### config.mk
export PLATFORM = ihp-sg13g2
export DESIGN_NAME = gray_sobel_src_ctrl
export DESIGN_NICKNAME = d
export VERILOG_FILES = /design/src/rtl/gray_sobel_src_ctrl_pkg.sv /design/src/rtl/gray_sobel_src_ctrl_cfg_loader.sv /design/src/rtl/gray_sobel_src_ctrl.sv
export SDC_FILE = /design/constraint.sdc
export NUM_CORES = 1
export LEC_CHECK = 0
export ABC_AREA = 1
export BUFFER_PORTS_ARGS = -buffer_cell sg13g2_buf_4
export CAP_MARGIN = 20
export CORE_AREA = 18 18 121 124
export CTS_CLUSTER_DIAMETER = 200
export DETAILED_ROUTE_END_ITERATION = 16
export DIE_AREA = 0 0 139 142
export GPL_TIMING_DRIVEN = 0
export HOLD_SLACK_MARGIN = 0.08
export MAX_ROUTING_LAYER = Metal4
export PLACE_DENSITY = 0.76
export SYNTH_ARGS = -nofsm -noshare
export SYNTH_HDL_FRONTEND = slang
export SYNTH_SLANG_ARGS = --single-unit
### constraint.sdc
create_clock -name clk_i -period 1.2 [get_ports clk_i]
set_input_delay 0.06 -clock clk_i [delete_from_list [all_inputs] [get_ports clk_i]]
set_output_delay 0.06 -clock clk_i [all_outputs]
set_load 0.1 [all_outputs]
### src/rtl/gray_sobel_src_ctrl_pkg.sv
// Shared definitions for the gray/sobel pixel-source sequencer:
// pixel width, sequencer state encoding and source-select codes.
package gray_sobel_src_ctrl_pkg;

  localparam int MAX_PIXEL_BITS = 8;

  // Number of configuration bytes: seed hi/lo, stop hi/lo.
  localparam int CFG_BYTES = 4;

  typedef enum logic [1:0] {
    IDLE  = 2'd0,
    RUN   = 2'd1,
    DRAIN = 2'd2,
    DONE  = 2'd3
  } src_ctrl_state_t;

  localparam logic SRC_SPI  = 1'b0;
  localparam logic SRC_LFSR = 1'b1;

endpackage

### src/rtl/gray_sobel_src_ctrl_cfg_loader.sv
// Byte-serial loader for the 16-bit LFSR seed and stop code.
// Byte order: seed[15:8], seed[7:0], stop[15:8], stop[7:0]; a further
// byte restarts the sequence and clears the loaded flag.
module gray_sobel_src_ctrl_cfg_loader
  import gray_sobel_src_ctrl_pkg::*;
(
  input  logic        clk_i,
  input  logic        reset_i,
  input  logic [7:0]  cfg_byte_i,
  input  logic        cfg_valid_i,
  input  logic        lock_i,
  output logic [15:0] seed_o,
  output logic [15:0] stop_o,
  output logic        loaded_o
);

  localparam int IDX_W = $clog2(CFG_BYTES);
  localparam logic [IDX_W-1:0] IDX_LAST = IDX_W'(CFG_BYTES - 1);

  logic [IDX_W-1:0] idx_reg;
  logic [7:0]       byte_reg [CFG_BYTES];
  logic             loaded_reg;
  logic             accept;

  // Bytes are refused while an LFSR frame is using the seed/stop values.
  assign accept = cfg_valid_i && !lock_i;

  // Store each accepted byte at the current index; the index wraps after the last byte.
  always_ff @(posedge clk_i) begin
    if (reset_i) begin
      idx_reg    <= '0;
      loaded_reg <= 1'b0;
      for (int i = 0; i < CFG_BYTES; i++) begin
        byte_reg[i] <= '0;
      end
    end else if (accept) begin
      byte_reg[idx_reg] <= cfg_byte_i;
      idx_reg           <= idx_reg + 1'b1;
      loaded_reg        <= (idx_reg == IDX_LAST);
    end
  end

  assign seed_o   = {byte_reg[0], byte_reg[1]};
  assign stop_o   = {byte_reg[2], byte_reg[3]};
  assign loaded_o = loaded_reg;

endmodule

### src/rtl/gray_sobel_src_ctrl.sv
// Pixel-source sequencer for the gray/sobel datapath. Issues SPI or LFSR
// pixels with a registered one-cycle strobe, limits in-flight pixels with a
// credit counter and signals frame completion once all results return.
// Optional macro SRC_CTRL_DRAIN_WDT_EN adds a DRAIN watchdog that abandons
// the frame with an error pulse after DRAIN_TIMEOUT cycles.
module gray_sobel_src_ctrl
  import gray_sobel_src_ctrl_pkg::*;
#(
  parameter int PX_W          = MAX_PIXEL_BITS,
  parameter int FRAME_PX      = 64,
  parameter int MAX_OUT       = 4,
  parameter int DRAIN_TIMEOUT = 1024
) (
  input  logic            clk_i,
  input  logic            reset_i,
  input  logic            start_i,
  input  logic            abort_i,
  input  logic            src_sel_i,
  input  logic [7:0]      cfg_byte_i,
  input  logic            cfg_valid_i,
  input  logic [PX_W-1:0] spi_px_i,
  input  logic            spi_px_rdy_i,
  input  logic [PX_W-1:0] lfsr_px_i,
  input  logic            lfsr_done_i,
  input  logic            res_rdy_i,
  output logic [PX_W-1:0] px_o,
  output logic            px_rdy_o,
  output logic            lfsr_step_o,
  output logic [15:0]     lfsr_seed_o,
  output logic [15:0]     lfsr_stop_o,
  output logic            cfg_loaded_o,
  output logic            busy_o,
  output logic            frame_done_o,
  output logic            err_o,
  output logic            ovf_o
);

  localparam int CNT_W = $clog2(FRAME_PX + 1);
  localparam int OUT_W = $clog2(MAX_OUT + 1);
  localparam logic [CNT_W-1:0] FRAME_PRE = CNT_W'(FRAME_PX - 1);
  localparam logic [OUT_W-1:0] OUT_LIMIT = OUT_W'(MAX_OUT);

  src_ctrl_state_t  state_reg, state_next;
  logic             src_reg;
  logic [CNT_W-1:0] issued_reg;
  logic [OUT_W-1:0] out_reg, out_next;
  logic             ovf_reg, err_reg, px_rdy_reg;
  logic [PX_W-1:0]  px_reg;

  logic cfg_loaded;
  logic start_ok, start_err;
  logic issue_spi, issue_lfsr, issue, drop;
  logic res_take, last_issue, abort_now, wdt_expire;

  gray_sobel_src_ctrl_cfg_loader u_cfg (
    .clk_i      (clk_i),
    .reset_i    (reset_i),
    .cfg_byte_i (cfg_byte_i),
    .cfg_valid_i(cfg_valid_i),
    .lock_i     ((state_reg != IDLE) && (src_reg == SRC_LFSR)),
    .seed_o     (lfsr_seed_o),
    .stop_o     (lfsr_stop_o),
    .loaded_o   (cfg_loaded)
  );

  assign abort_now  = abort_i && (state_reg != IDLE);
  assign issue      = issue_spi || issue_lfsr;
  assign res_take   = res_rdy_i && (out_reg != '0);
  assign last_issue = (issue && (issued_reg == FRAME_PRE)) || (issue_lfsr && lfsr_done_i);

  // Outstanding credit count: an issue and a result in the same cycle cancel.
  always_comb begin
    out_next = out_reg;
    if (issue && !res_take) begin
      out_next = out_reg + 1'b1;
    end else if (!issue && res_take) begin
      out_next = out_reg - 1'b1;
    end
  end

`ifdef SRC_CTRL_DRAIN_WDT_EN
  localparam int WDT_W = $clog2(DRAIN_TIMEOUT + 1);
  localparam logic [WDT_W-1:0] WDT_LAST = WDT_W'(DRAIN_TIMEOUT - 1);
  logic [WDT_W-1:0] wdt_reg;

  // Count cycles spent in DRAIN; leaving DRAIN restarts the count.
  always_ff @(posedge clk_i) begin
    if (reset_i || (state_reg != DRAIN)) begin
      wdt_reg <= '0;
    end else begin
      wdt_reg <= wdt_reg + 1'b1;
    end
  end

  assign wdt_expire = (state_reg == DRAIN) && !abort_i && (out_next != '0) && (wdt_reg == WDT_LAST);
`else
  logic [31:0] unused_timeout;
  assign unused_timeout = DRAIN_TIMEOUT;
  assign wdt_expire     = 1'b0;
`endif

  // State register.
  always_ff @(posedge clk_i) begin
    if (reset_i) begin
      state_reg <= IDLE;
    end else begin
      state_reg <= state_next;
    end
  end

  // Next-state logic; abort overrides everything outside IDLE.
  always_comb begin
    state_next = state_reg;
    if (abort_now) begin
      state_next = IDLE;
    end else begin
      case (state_reg)
        IDLE:    if (start_ok) state_next = RUN;
        RUN:     if (last_issue) state_next = DRAIN;
        DRAIN: begin
          if (out_next == '0) begin
            state_next = DONE;
          end else if (wdt_expire) begin
            state_next = IDLE;
          end
        end
        DONE:    state_next = IDLE;
        default: state_next = IDLE;
      endcase
    end
  end

  // Per-state decisions: start handling, issue/drop, and state-decoded outputs.
  always_comb begin
    start_ok     = 1'b0;
    start_err    = 1'b0;
    issue_spi    = 1'b0;
    issue_lfsr   = 1'b0;
    drop         = 1'b0;
    busy_o       = (state_reg != IDLE);
    frame_done_o = (state_reg == DONE);
    case (state_reg)
      IDLE: begin
        if (start_i) begin
          if ((src_sel_i == SRC_LFSR) && !cfg_loaded) begin
            start_err = 1'b1;
          end else begin
            start_ok = 1'b1;
          end
        end
      end
      RUN: begin
        if (!abort_i) begin
          if (src_reg == SRC_LFSR) begin
            issue_lfsr = (out_reg < OUT_LIMIT);
          end else if (spi_px_rdy_i) begin
            if (out_reg < OUT_LIMIT) begin
              issue_spi = 1'b1;
            end else begin
              drop = 1'b1;
            end
          end
        end
      end
      default: ;
    endcase
    lfsr_step_o = issue_lfsr && !reset_i;
  end

  // Frame counters, sticky overflow, registered pixel strobe and error pulse.
  always_ff @(posedge clk_i) begin
    if (reset_i) begin
      src_reg    <= SRC_SPI;
      issued_reg <= '0;
      out_reg    <= '0;
      ovf_reg    <= 1'b0;
      err_reg    <= 1'b0;
      px_rdy_reg <= 1'b0;
      px_reg     <= '0;
    end else begin
      px_rdy_reg <= issue;
      err_reg    <= start_err || wdt_expire;
      if (issue_spi) begin
        px_reg <= spi_px_i;
      end else if (issue_lfsr) begin
        px_reg <= lfsr_px_i;
      end
      if (start_ok) begin
        src_reg    <= src_sel_i;
        issued_reg <= '0;
        out_reg    <= '0;
        ovf_reg    <= 1'b0;
      end else if (abort_now || wdt_expire) begin
        issued_reg <= '0;
        out_reg    <= '0;
      end else begin
        if (issue) begin
          issued_reg <= issued_reg + 1'b1;
        end
        out_reg <= out_next;
        if (drop) begin
          ovf_reg <= 1'b1;
        end
      end
    end
  end

  assign px_o         = px_reg;
  assign px_rdy_o     = px_rdy_reg;
  assign cfg_loaded_o = cfg_loaded;
  assign err_o        = err_reg;
  assign ovf_o        = ovf_reg;

endmodule

==> flow_metrics.env, run 1 <==
export IMPL_status="complete, but fails checks"
export IMPL_violations="fanout limit, setup timing"
export IMPL_synth_seq_area_share=0.588
export IMPL_insertion_delay_ps=330
export IMPL_drt_iter0_markers=338
export IMPL_cp_start_kind="flop"
export IMPL_drv_slew=0
export IMPL_die_w_um=139
export IMPL_skew_ps=6.81
export IMPL_synth_avg_cell_area_sq_um=15.8
export IMPL_hp_class="in2reg"
export IMPL_wl_metal2_um=8880
export IMPL_grt_use_metal3=0.128
export IMPL_tritoncts="built"
export IMPL_cap_violations=0
export IMPL_clock_path_buffers=2
export IMPL_hpwl_um=8300
export IMPL_placed_area_sq_um=6580
export IMPL_route_detailed_drc=0
export IMPL_antenna_cells=0
export IMPL_overflow=0
export IMPL_path_max_fanout=4
export IMPL_grt_pass1_vias=3222
export IMPL_p_leak_nw=211
export IMPL_nets=619
export IMPL_ys_top_cells_by_count="59 x dfrbpq_1, 51 x o21ai_1, 45 x inv_1"
export IMPL_avgRoutedWirePerCell_um=28.1
export IMPL_nWellTaps=0
export IMPL_period_share=1.25
export IMPL_setup_violations=55
export IMPL_metal3_length_um=5710
export IMPL_end_kind="flop"
export IMPL_dr_pass1_iters=5
export IMPL_yosysMostFrequentCell="dfrbpq_1"
export IMPL_yosysWarnings=1
export IMPL_synth_top_area_frac=0.588
export IMPL_rows=27
export IMPL_drv_fanout=1
export IMPL_path_clk_slew_ps=30
export IMPL_grt_start_max_net_pins=17
export IMPL_cts_buffers=17
export IMPL_hold_viol_final=0
export IMPL_routed_wl_um=16800
export IMPL_fin_ws_ps=-299
export IMPL_grt_busiest_layer="Metal2"
export IMPL_synthTopCellsByArea="dfrbpq_1 59%, o21ai_1 9.4%, nand2_1 6.2%"
export IMPL_synth_seq_cells=59
export IMPL_routabilityCongestion=0.601
export IMPL_grt_use_total=0.152
export IMPL_start_util=0.469
export IMPL_grtUsagemetal4=0.0129
export IMPL_timing_fmax_mhz=667
export IMPL_port_buffers=79
export IMPL_rsz0062_at_grt="true"
export IMPL_area_growth_pct=76.3
export IMPL_io_pins=80
export IMPL_worstSetupPathType="reg2reg"
export IMPL_gr_usage_metal2=0.322
export IMPL_ff2ff_setup_slack_ps=-300
export IMPL_netlist_area_sq_um=4920
export IMPL_vias_per_cell=5.88
export IMPL_htree_levels=4
export IMPL_min_period_ps=1500
export IMPL_largest_reg_flops=32
export IMPL_wl_metal4_um=2240
export IMPL_ir_drop_uv=16900
export IMPL_worstPathArrival_ps=1710
export IMPL_core_area_sq_um=10500
export IMPL_yosys_most_used_dff="dfrbpq_1"
export IMPL_tns_ps=-5100
export IMPL_synth_area_leader_cell="dfrbpq_1"
export IMPL_worstPathRequired_ps=1410
export IMPL_power_density_nw_per_um2=747
export IMPL_design_area_sq_um=8660
export IMPL_vias=3522
export IMPL_fp_dieH_um=142
export IMPL_numClockSinks=59
export IMPL_dieArea_sq_um=19700
export IMPL_slew_headroom=0.906
export IMPL_worst_slew_pin_slew_ps=236
export IMPL_synth_cell_type_count=24
export IMPL_layout_drive_gt1_share=0.336
export IMPL_cts_root_buf="buf_4"
export IMPL_antenna_found_initial=0
export IMPL_postRouteAntennaNets=0
export IMPL_grt_pass1_wl_um=23300
export IMPL_syn_inst=312
## logic make-up after synthesis
logic type      Yosys count  share of synthesized area
compound gates           65                      0.122
flops                    59                      0.588
simple gates            132                      0.220
xor+xnor                  1                    0.00295
other cells               1                    0.00148
buf+inv                  54                     0.0650
## worst max-delay path: stages (launching register included)
cell and delay, ps:
dfrbpq_2 200, inv_4 30, nor2_2 90, buf_1 90, nand3_1 130, nand2_2 90
inv_4 40, nor3_2 110, nand2_2 110, nor2_2 120, nand3_1 160, inv_2 70
nand2b_2 50, a21oi_2 70
## layout make-up
class | count | area [sq um]
Buffer | 5 | 56.2
Clock buffer | 27 | 464
Clock inverter | 5 | 27.2
Fill cell | 331 | 1820
Inverter | 48 | 323
Multi-Input combinational cell | 198 | 1900
Sequential cell | 59 | 2900
Tie cell | 59 | 428
Timing Repair Buffer | 198 | 2570
## timing repair
item / 4_1_cts / 5_1_grt
setup buffers: 79 / 20
endpoints found under the hold margin: 47 / 0
pin swaps: 24 / 25
setup endpoints to repair: 48 / 61
resized for setup: 65 / 44
hold buffers: 30 / 0
## metal layers
| layer | part of all wire | vias up |
|---|---|---|
| Metal1 | - | 1563 |
| Metal2 | 0.53 | 1624 |
| Metal3 | 0.34 | 335 |
| Metal4 | 0.13 | 0 |
| Metal5 | 0 | - |
## final timing paths
path                                       from                            endpoint  cells after the start
max reg2reg           state_reg[0]$_SDFFE_PP0P_          issued_reg[6]$_SDFFE_PP0P_                     13
max                   state_reg[0]$_SDFFE_PP0P_          issued_reg[6]$_SDFFE_PP0P_                     13
min                                 cfg_valid_i       u_cfg.idx_reg[0]$_SDFFE_PP0P_                      6
min reg2reg  u_cfg.byte_reg[2][3]$_SDFFCE_PN0P_  u_cfg.byte_reg[2][3]$_SDFFCE_PN0P_                      2
## where the power goes
part / switching, mW / internal, mW / total [mW]
combinational: 1.03 / 0.762 / 1.79
sequential: 0.0695 / 2.85 / 2.92
clock: 0.656 / 1.11 / 1.76
total: 1.76 / 4.72 / 6.47
## cell usage in the layout (no fill, tap or decap), drive strengths merged, types with 11 or more instances in the layout
master	instances
dlygate4sd3	29
a21oi	12
nand2	44
tiehi	59
o21ai	51
nor3	11
inv	53
nand3	26
dfrbpq	59
nor2	37
buf	201
## through the flow
stage,std cells,hold slack [ps],utilization,total power [mW],setup WS [ps]
final,599,94.9,0.826,6.47,-299
after global routing,599,105,0.826,6.69,-408
after CTS,587,80.9,0.799,6.10,-164
after detailed placement,459,229,0.628,3.92,-382
after global placement,449,227,0.621,3.89,-168
after floorplan,370,152,-,3.61,-23.5
No activity file was read; power rests on OpenSTA's default activity.
==> run 2: changes to the inputs <==
--- a/config.mk
+++ b/config.mk
@@ -8,14 +8,13 @@
 export ABC_AREA = 1
 export BUFFER_PORTS_ARGS = -buffer_cell sg13g2_buf_4
 export CAP_MARGIN = 20
-export CORE_AREA = 18 18 121 124
+export CORE_AREA = 20 20 138 141
 export CTS_CLUSTER_DIAMETER = 200
 export DETAILED_ROUTE_END_ITERATION = 16
-export DIE_AREA = 0 0 139 142
+export DIE_AREA = 0 0 158 161
 export GPL_TIMING_DRIVEN = 0
 export HOLD_SLACK_MARGIN = 0.08
 export MAX_ROUTING_LAYER = Metal4
-export PLACE_DENSITY = 0.76
 export SYNTH_ARGS = -nofsm -noshare
 export SYNTH_HDL_FRONTEND = slang
 export SYNTH_SLANG_ARGS = --single-unit
==> constraint.sdc (replaced) <==
create_clock -name clk_i -period 1.2 [get_ports clk_i]
set_input_delay 0.18 -clock clk_i [delete_from_list [all_inputs] [get_ports clk_i]]
set_output_delay 0.18 -clock clk_i [all_outputs]
set_load 0.1 [all_outputs]
==> run 2 against run 1 <==
  * The run still ends with fanout limit, setup timing unresolved
  * Global-route usage decreased by 6.4 points
  * Cell count is 9.0% lower
  * Worst hold slack lost 8.6 ps
  * Clock power fell by 2%
  * Largest cell class unchanged
  * Largest power group unchanged
==> flow_metrics.env, run 2 (synthesized netlist as in run 1, its figures left out) <==
export IMPL_power_density_nw_per_um2=753
export IMPL_crit_top_cell="nor2_2"
export IMPL_start_util=0.357
export IMPL_post_place_ws_ps=-397
export IMPL_hp_class="in2reg"
export IMPL_path_clk_slew_ps=30
export IMPL_cp_start_kind="flop"
export IMPL_worstPathArrival_ps=1510
export IMPL_skew_ps=5.13
export IMPL_power_mw=6.06
export IMPL_numClockSinks=59
export IMPL_routabilityCongestion=0.604
export IMPL_worstSetupPathType="reg2reg"
export IMPL_drv_slew=0
export IMPL_p_leak_nw=422
export IMPL_timing_fmax_mhz=770
export IMPL_io_pins=80
export IMPL_port_buffers=79
export IMPL_path_max_fanout=8
export IMPL_hpwl_um=8470
export IMPL_postRouteAntennaNets=0
export IMPL_violations="fanout limit, setup timing"
export IMPL_cp_slowest_cell="dfrbpq_2"
export IMPL_status="complete, but fails checks"
export IMPL_rows=31
export IMPL_layout_drive_gt1_share=0.341
export IMPL_worstPathRequired_ps=1410
export IMPL_final_util=0.584
export IMPL_overflow=0
export IMPL_grt_pass1_vias=2718
export IMPL_slowest_delay_ps=190
export IMPL_end_kind="flop"
export IMPL_rr_worst_depth=14
export IMPL_nets=565
export IMPL_tritoncts="built"
export IMPL_path_depth=14
export IMPL_die_w_um=158
export IMPL_holdPathStages=3
export IMPL_fin_ws_ps=-98.7
export IMPL_nWellTaps=0
export IMPL_setup_violations=18
export IMPL_cts_buffers=17
export IMPL_cap_violations=0
export IMPL_vias=2662
export IMPL_hold_viol_final=0
export IMPL_drv_fanout=1
export IMPL_min_period_ps=1300
export IMPL_grt_use_total=0.0877
export IMPL_crit_family="buffers and inverters"
export IMPL_core_area_sq_um=13800
export IMPL_vias_per_cell=4.88
export IMPL_insertion_delay_ps=330
export IMPL_rsz0062_at_grt="true"
export IMPL_slew_headroom=0.902
export IMPL_holdWs_ps=86.3
export IMPL_routed_wl_um=11900
export IMPL_worst_slew_pin_slew_ps=246
export IMPL_dr_pass1_iters=4
export IMPL_route_detailed_drc=0
export IMPL_area_growth_pct=63.6
export IMPL_grt_pass1_wl_um=17900
export IMPL_antenna_found_initial=0
export IMPL_cp_num_buf_inv=7
export IMPL_clock_path_buffers=2
export IMPL_fp_dieH_um=161
export IMPL_worstPathCellList="buf_2, buf_4, nor2_2, inv_4, a21oi_2, inv_2, nor2_2, inv_2, buf_8, buf_16, nor2_2, nor2_2, nand2_1, o21ai_1"
export IMPL_htree_levels=4
export IMPL_final_cell_mix="78 x buf_4, 59 x tiehi, 56 x dfrbpq_1"
export IMPL_ir_drop_uv=5420
export IMPL_drt_iter0_markers=146
export IMPL_largest_reg_flops=32
export IMPL_avgRoutedWirePerCell_um=21.8
export IMPL_dieArea_sq_um=25400
export IMPL_period_share=1.08
export IMPL_grt_start_max_net_pins=17
export IMPL_tns_ps=-1080
export IMPL_layout_commonest_cell="buf_4"
export IMPL_cts_root_buf="buf_4"
export IMPL_antenna_cells=0
==> run 2: timing repair <==
item,CTS,global route
hold buffers,9,1
setup buffers,38,18
pin swaps,10,17
resized for setup,40,57
endpoints found under the hold margin,13,1
endpoints found under the setup margin,49,59
==> run 2: final cells by class <==
type | instances | area, sq um
multi-input cells | 198 | 1870
inverters | 48 | 325
clock inverters | 5 | 27.2
flip-flops and latches | 59 | 2900
tie cells | 59 | 428
clock buffers | 27 | 464
plain buffers | 5 | 54.4
repair buffers | 144 | 1980
fillers | 736 | 5740
==> run 2: worst paths after layout <==
path	startpoint	end	slack, ps
setup / recovery	state_reg[0]$_SDFFE_PP0P_	u_cfg.byte_reg[0][4]$_SDFFCE_PN0P_	-100
hold / removal	cfg_byte_i[1]	u_cfg.byte_reg[1][1]$_SDFFCE_PN0P_	90
setup reg to reg	state_reg[0]$_SDFFE_PP0P_	u_cfg.byte_reg[0][4]$_SDFFCE_PN0P_	-100
hold reg to reg	u_cfg.byte_reg[2][0]$_SDFFCE_PN0P_	u_cfg.byte_reg[2][0]$_SDFFCE_PN0P_	290
==> run 2: worst min-delay path: stages <==
cell and delay, ps:
buf_4 60, inv_1 70, o21ai_1 70
==> run 2: routing by layer <==
layer	share of wire	up-vias	routed length, um	global-route usage
Metal1	-	1455	-	-
Metal3	0.38	56	4460	0.0883
Metal5	0	-	0	-
Metal2	0.60	1151	7080	0.175
Metal4	0.026	0	312	0
==> run 2: where the power goes <==
part           total (mW)  switching (mW)  internal [mW]
clock                1.72           0.607           1.11
combinational        1.44           0.860          0.577
sequential           2.91          0.0615           2.85
==> run 2: per-stage QoR <==
step	cells	area [sq um]
3_3_place_gp	449	6510
4_1_cts	536	7660
3_5_place_dp	459	6580
6_report	545	8040
2_1_floorplan	370	5370
5_1_grt	545	8040
==> run 3: changes to the inputs <==
--- a/config.mk
+++ b/config.mk
@@ -6,7 +6,7 @@
 export NUM_CORES = 1
 export LEC_CHECK = 0
 export ABC_AREA = 1
-export BUFFER_PORTS_ARGS = -buffer_cell sg13g2_buf_4
+export BUFFER_PORTS_ARGS = -buffer_cell sg13g2_buf_1
 export CAP_MARGIN = 20
 export CORE_AREA = 20 20 138 141
 export CTS_CLUSTER_DIAMETER = 200
==> run 3 against run 2 <==
  * The run still ends with fanout limit, setup timing unresolved
  * Clock power hardly changed
  * Count of clock-buffer cells in the layout stayed put
  * Sequential share of layout area is 4.2 points higher
  * Cell count is 1.3% lower
  * Fmax is 1.7% higher
  * Flip-flop and latch count stayed put
  * Die area stayed put
  * Register-to-register slack better by 20 ps
  * Core utilization is 6.1 points lower
  * Combinational power is 21% lower
  * Critical path type unchanged
  * Highest routed layer unchanged
==> flow_metrics.env, run 3 (synthesized netlist as in run 1, its figures left out) <==
export IMPL_vias=2662
export IMPL_worst_slew_pin_slew_ps=443
export IMPL_tritoncts="built"
export IMPL_final_cell_mix="124 x buf_1, 59 x tiehi, 55 x dfrbpq_1"
export IMPL_routed_wl_um=11500
export IMPL_grt_start_max_net_pins=17
export IMPL_port_buffers=79
export IMPL_nets=558
export IMPL_antenna_cells=0
export IMPL_combPwrFrac=0.197
export IMPL_avgRoutedWirePerCell_um=21.4
export IMPL_switching_share=0.256
export IMPL_final_cells=538
export IMPL_htree_levels=4
export IMPL_insertion_delay_ps=330
export IMPL_p_int_mw=4.29
export IMPL_pwr_share_clk=0.299
export IMPL_worstPathArrival_ps=1490
export IMPL_grt_use_total=0.0880
export IMPL_drv_slew=0
export IMPL_cp_slowest_cell="dfrbpq_2"
export IMPL_slowest_delay_ps=200
export IMPL_ir_drop_uv=7500
export IMPL_layout_commonest_cell="buf_1"
export IMPL_clock_path_buffers=2
export IMPL_end_kind="flop"
export IMPL_vias_per_cell=4.95
export IMPL_multiInputGateArea_sq_um=1840
export IMPL_seqCellArea_sq_um=2900
export IMPL_numClockSinks=59
export IMPL_hold_viol_final=0
export IMPL_power_frac_seq=0.504
export IMPL_routabilityCongestion=0.600
export IMPL_nFillCells=811
export IMPL_layout_drive_gt1_share=0.175
export IMPL_hpwl_um=8430
export IMPL_grt_pass1_wl_um=17800
export IMPL_status="complete, but fails checks"
export IMPL_dpl_cell_count=459
export IMPL_start_util=0.357
export IMPL_io_pins=80
export IMPL_path_clk_slew_ps=30
export IMPL_die_w_um=158
export IMPL_cp_num_buf_inv=5
export IMPL_drt_iter0_markers=151
export IMPL_period_share=1.06
export IMPL_worstPathCellList="inv_4, nor2_2, nand3_1, buf_4, nand2_2, inv_2, buf_2, buf_2, nand3_1, nand2_1, nand3_1, nand2_1, nand2_1, a21oi_2"
export IMPL_worstSetupPathType="reg2reg"
export IMPL_core_area_sq_um=13800
export IMPL_path_max_fanout=4
export IMPL_cts_root_buf="buf_4"
export IMPL_timing_fmax_mhz=783
export IMPL_r2r_start="state_reg[0]$_SDFFE_PP0P_"
export IMPL_crit_family="simple AND/OR/NAND/NOR gates"
export IMPL_ff2ff_setup_slack_ps=-80
export IMPL_post_place_ws_ps=-409
export IMPL_cts_buffers=17
export IMPL_antenna_found_initial=0
export IMPL_wl_metal4_um=431
export IMPL_switching_power_mw=1.48
export IMPL_slew_headroom=0.823
export IMPL_dr_pass1_iters=4
export IMPL_crit_start="state_reg[0]$_SDFFE_PP0P_"
export IMPL_dieArea_sq_um=25400
export IMPL_p_leak_nw=445
export IMPL_rsz0062_at_grt="true"
export IMPL_area_growth_pct=46.5
export IMPL_cp_start_kind="flop"
export IMPL_fin_ws_ps=-77.3
export IMPL_fp_dieH_um=161
export IMPL_violations="fanout limit, setup timing"
export IMPL_metal3_length_um=4270
export IMPL_setup_violations=14
export IMPL_rr_worst_depth=14
export IMPL_nWellTaps=0
export IMPL_route_detailed_drc=0
export IMPL_largest_reg_flops=32
export IMPL_worstPathRequired_ps=1410
export IMPL_postRouteAntennaNets=0
export IMPL_overflow=0
export IMPL_min_period_ps=1280
export IMPL_path_depth=14
export IMPL_wl_metal2_um=6800
export IMPL_skew_ps=5.48
export IMPL_grt_pass1_vias=2746
export IMPL_cap_violations=0
export IMPL_power_density_nw_per_um2=801
export IMPL_r2r_end="state_reg[0]$_SDFFE_PP0P_"
export IMPL_crit_path_end="state_reg[0]$_SDFFE_PP0P_"
export IMPL_drv_fanout=1
export IMPL_rows=31
export IMPL_hp_class="in2reg"
==> run 3: changes by cell type in the layout (fill, tap and decap cells not counted), sizes merged <==
cell	previous run	this run
dlygate4sd3	10	9
buf	166	160
==> run 3: cell type report <==
class / count / area share
Buffer: 6 / 0.0108
Clock buffer: 27 / 0.0645
Clock inverter: 5 / 0.00378
Inverter: 48 / 0.0416
Multi-Input combinational cell: 198 / 0.256
Sequential cell: 59 / 0.402
Tie cell: 59 / 0.0595
Timing Repair Buffer: 136 / 0.162
==> run 3: worst min path at each step <==
stage,startpoint,end,cells after the start
after floorplan,src_sel_i,err_o$_SDFF_PP0_,2
after global placement,u_cfg.byte_reg[2][2]$_SDFFCE_PN0P_,u_cfg.byte_reg[2][2]$_SDFFCE_PN0P_,2
after detailed placement,u_cfg.byte_reg[2][2]$_SDFFCE_PN0P_,u_cfg.byte_reg[2][2]$_SDFFCE_PN0P_,2
after CTS,spi_px_i[7],px_o[7]$_SDFFE_PP0P_,3
after global routing,cfg_byte_i[0],u_cfg.byte_reg[0][0]$_SDFFCE_PN0P_,3
final,spi_px_i[2],px_o[2]$_SDFFE_PP0P_,3
==> run 3: layer usage <==
metal,part of all wire,global-route usage
Metal4,0.037,0.00141
Metal3,0.37,0.0869
Metal2,0.59,0.176
Metal5,0,-
==> run 3: timing repair <==
item,4_1_cts,5_1_grt
resized for setup,35,34
endpoints found under the hold margin,12,0
pin swaps,11,20
hold buffers,9,0
setup buffers,32,11
setup endpoints to repair,51,54
==> run 3: power by group through the flow <==
stage / Sequential (mW) / Combinational (mW) / Clock (mW)
floorplan: 3.20 / 0.409 / 0
global placement: 2.93 / 0.853 / 0
detailed placement: 2.94 / 0.883 / 0
CTS: 2.90 / 1.08 / 1.75
global route: 2.92 / 1.23 / 1.85
finish: 2.90 / 1.14 / 1.73
==> run 3: stage by stage <==
| step | util | hold slack, ps | TNS [ps] | power (mW) | instance area, sq um |
|---|---|---|---|---|---|
| 3_5_place_dp | 0.436 | 281 | -9840 | 3.82 | 6010 |
| 4_1_cts | 0.511 | 81.4 | -1300 | 5.73 | 7040 |
| 5_1_grt | 0.523 | 81.1 | -2640 | 6.00 | 7200 |
| 6_report | 0.523 | 89.5 | -337 | 5.77 | 7200 |
| 2_1_floorplan | - | 272 | -45.7 | 3.61 | 5370 |
| 3_3_place_gp | 0.431 | 277 | -4860 | 3.78 | 5940 |
==> run 3: worst register-to-register path: cells and delay by family, from the launching register on <==
| kind | cells | stage delay, ps |
|---|---|---|
| simple gates | 8 | 540 |
| compound gates | 1 | 70 |
| flops | 1 | 200 |
| buf+inv | 5 | 350 |
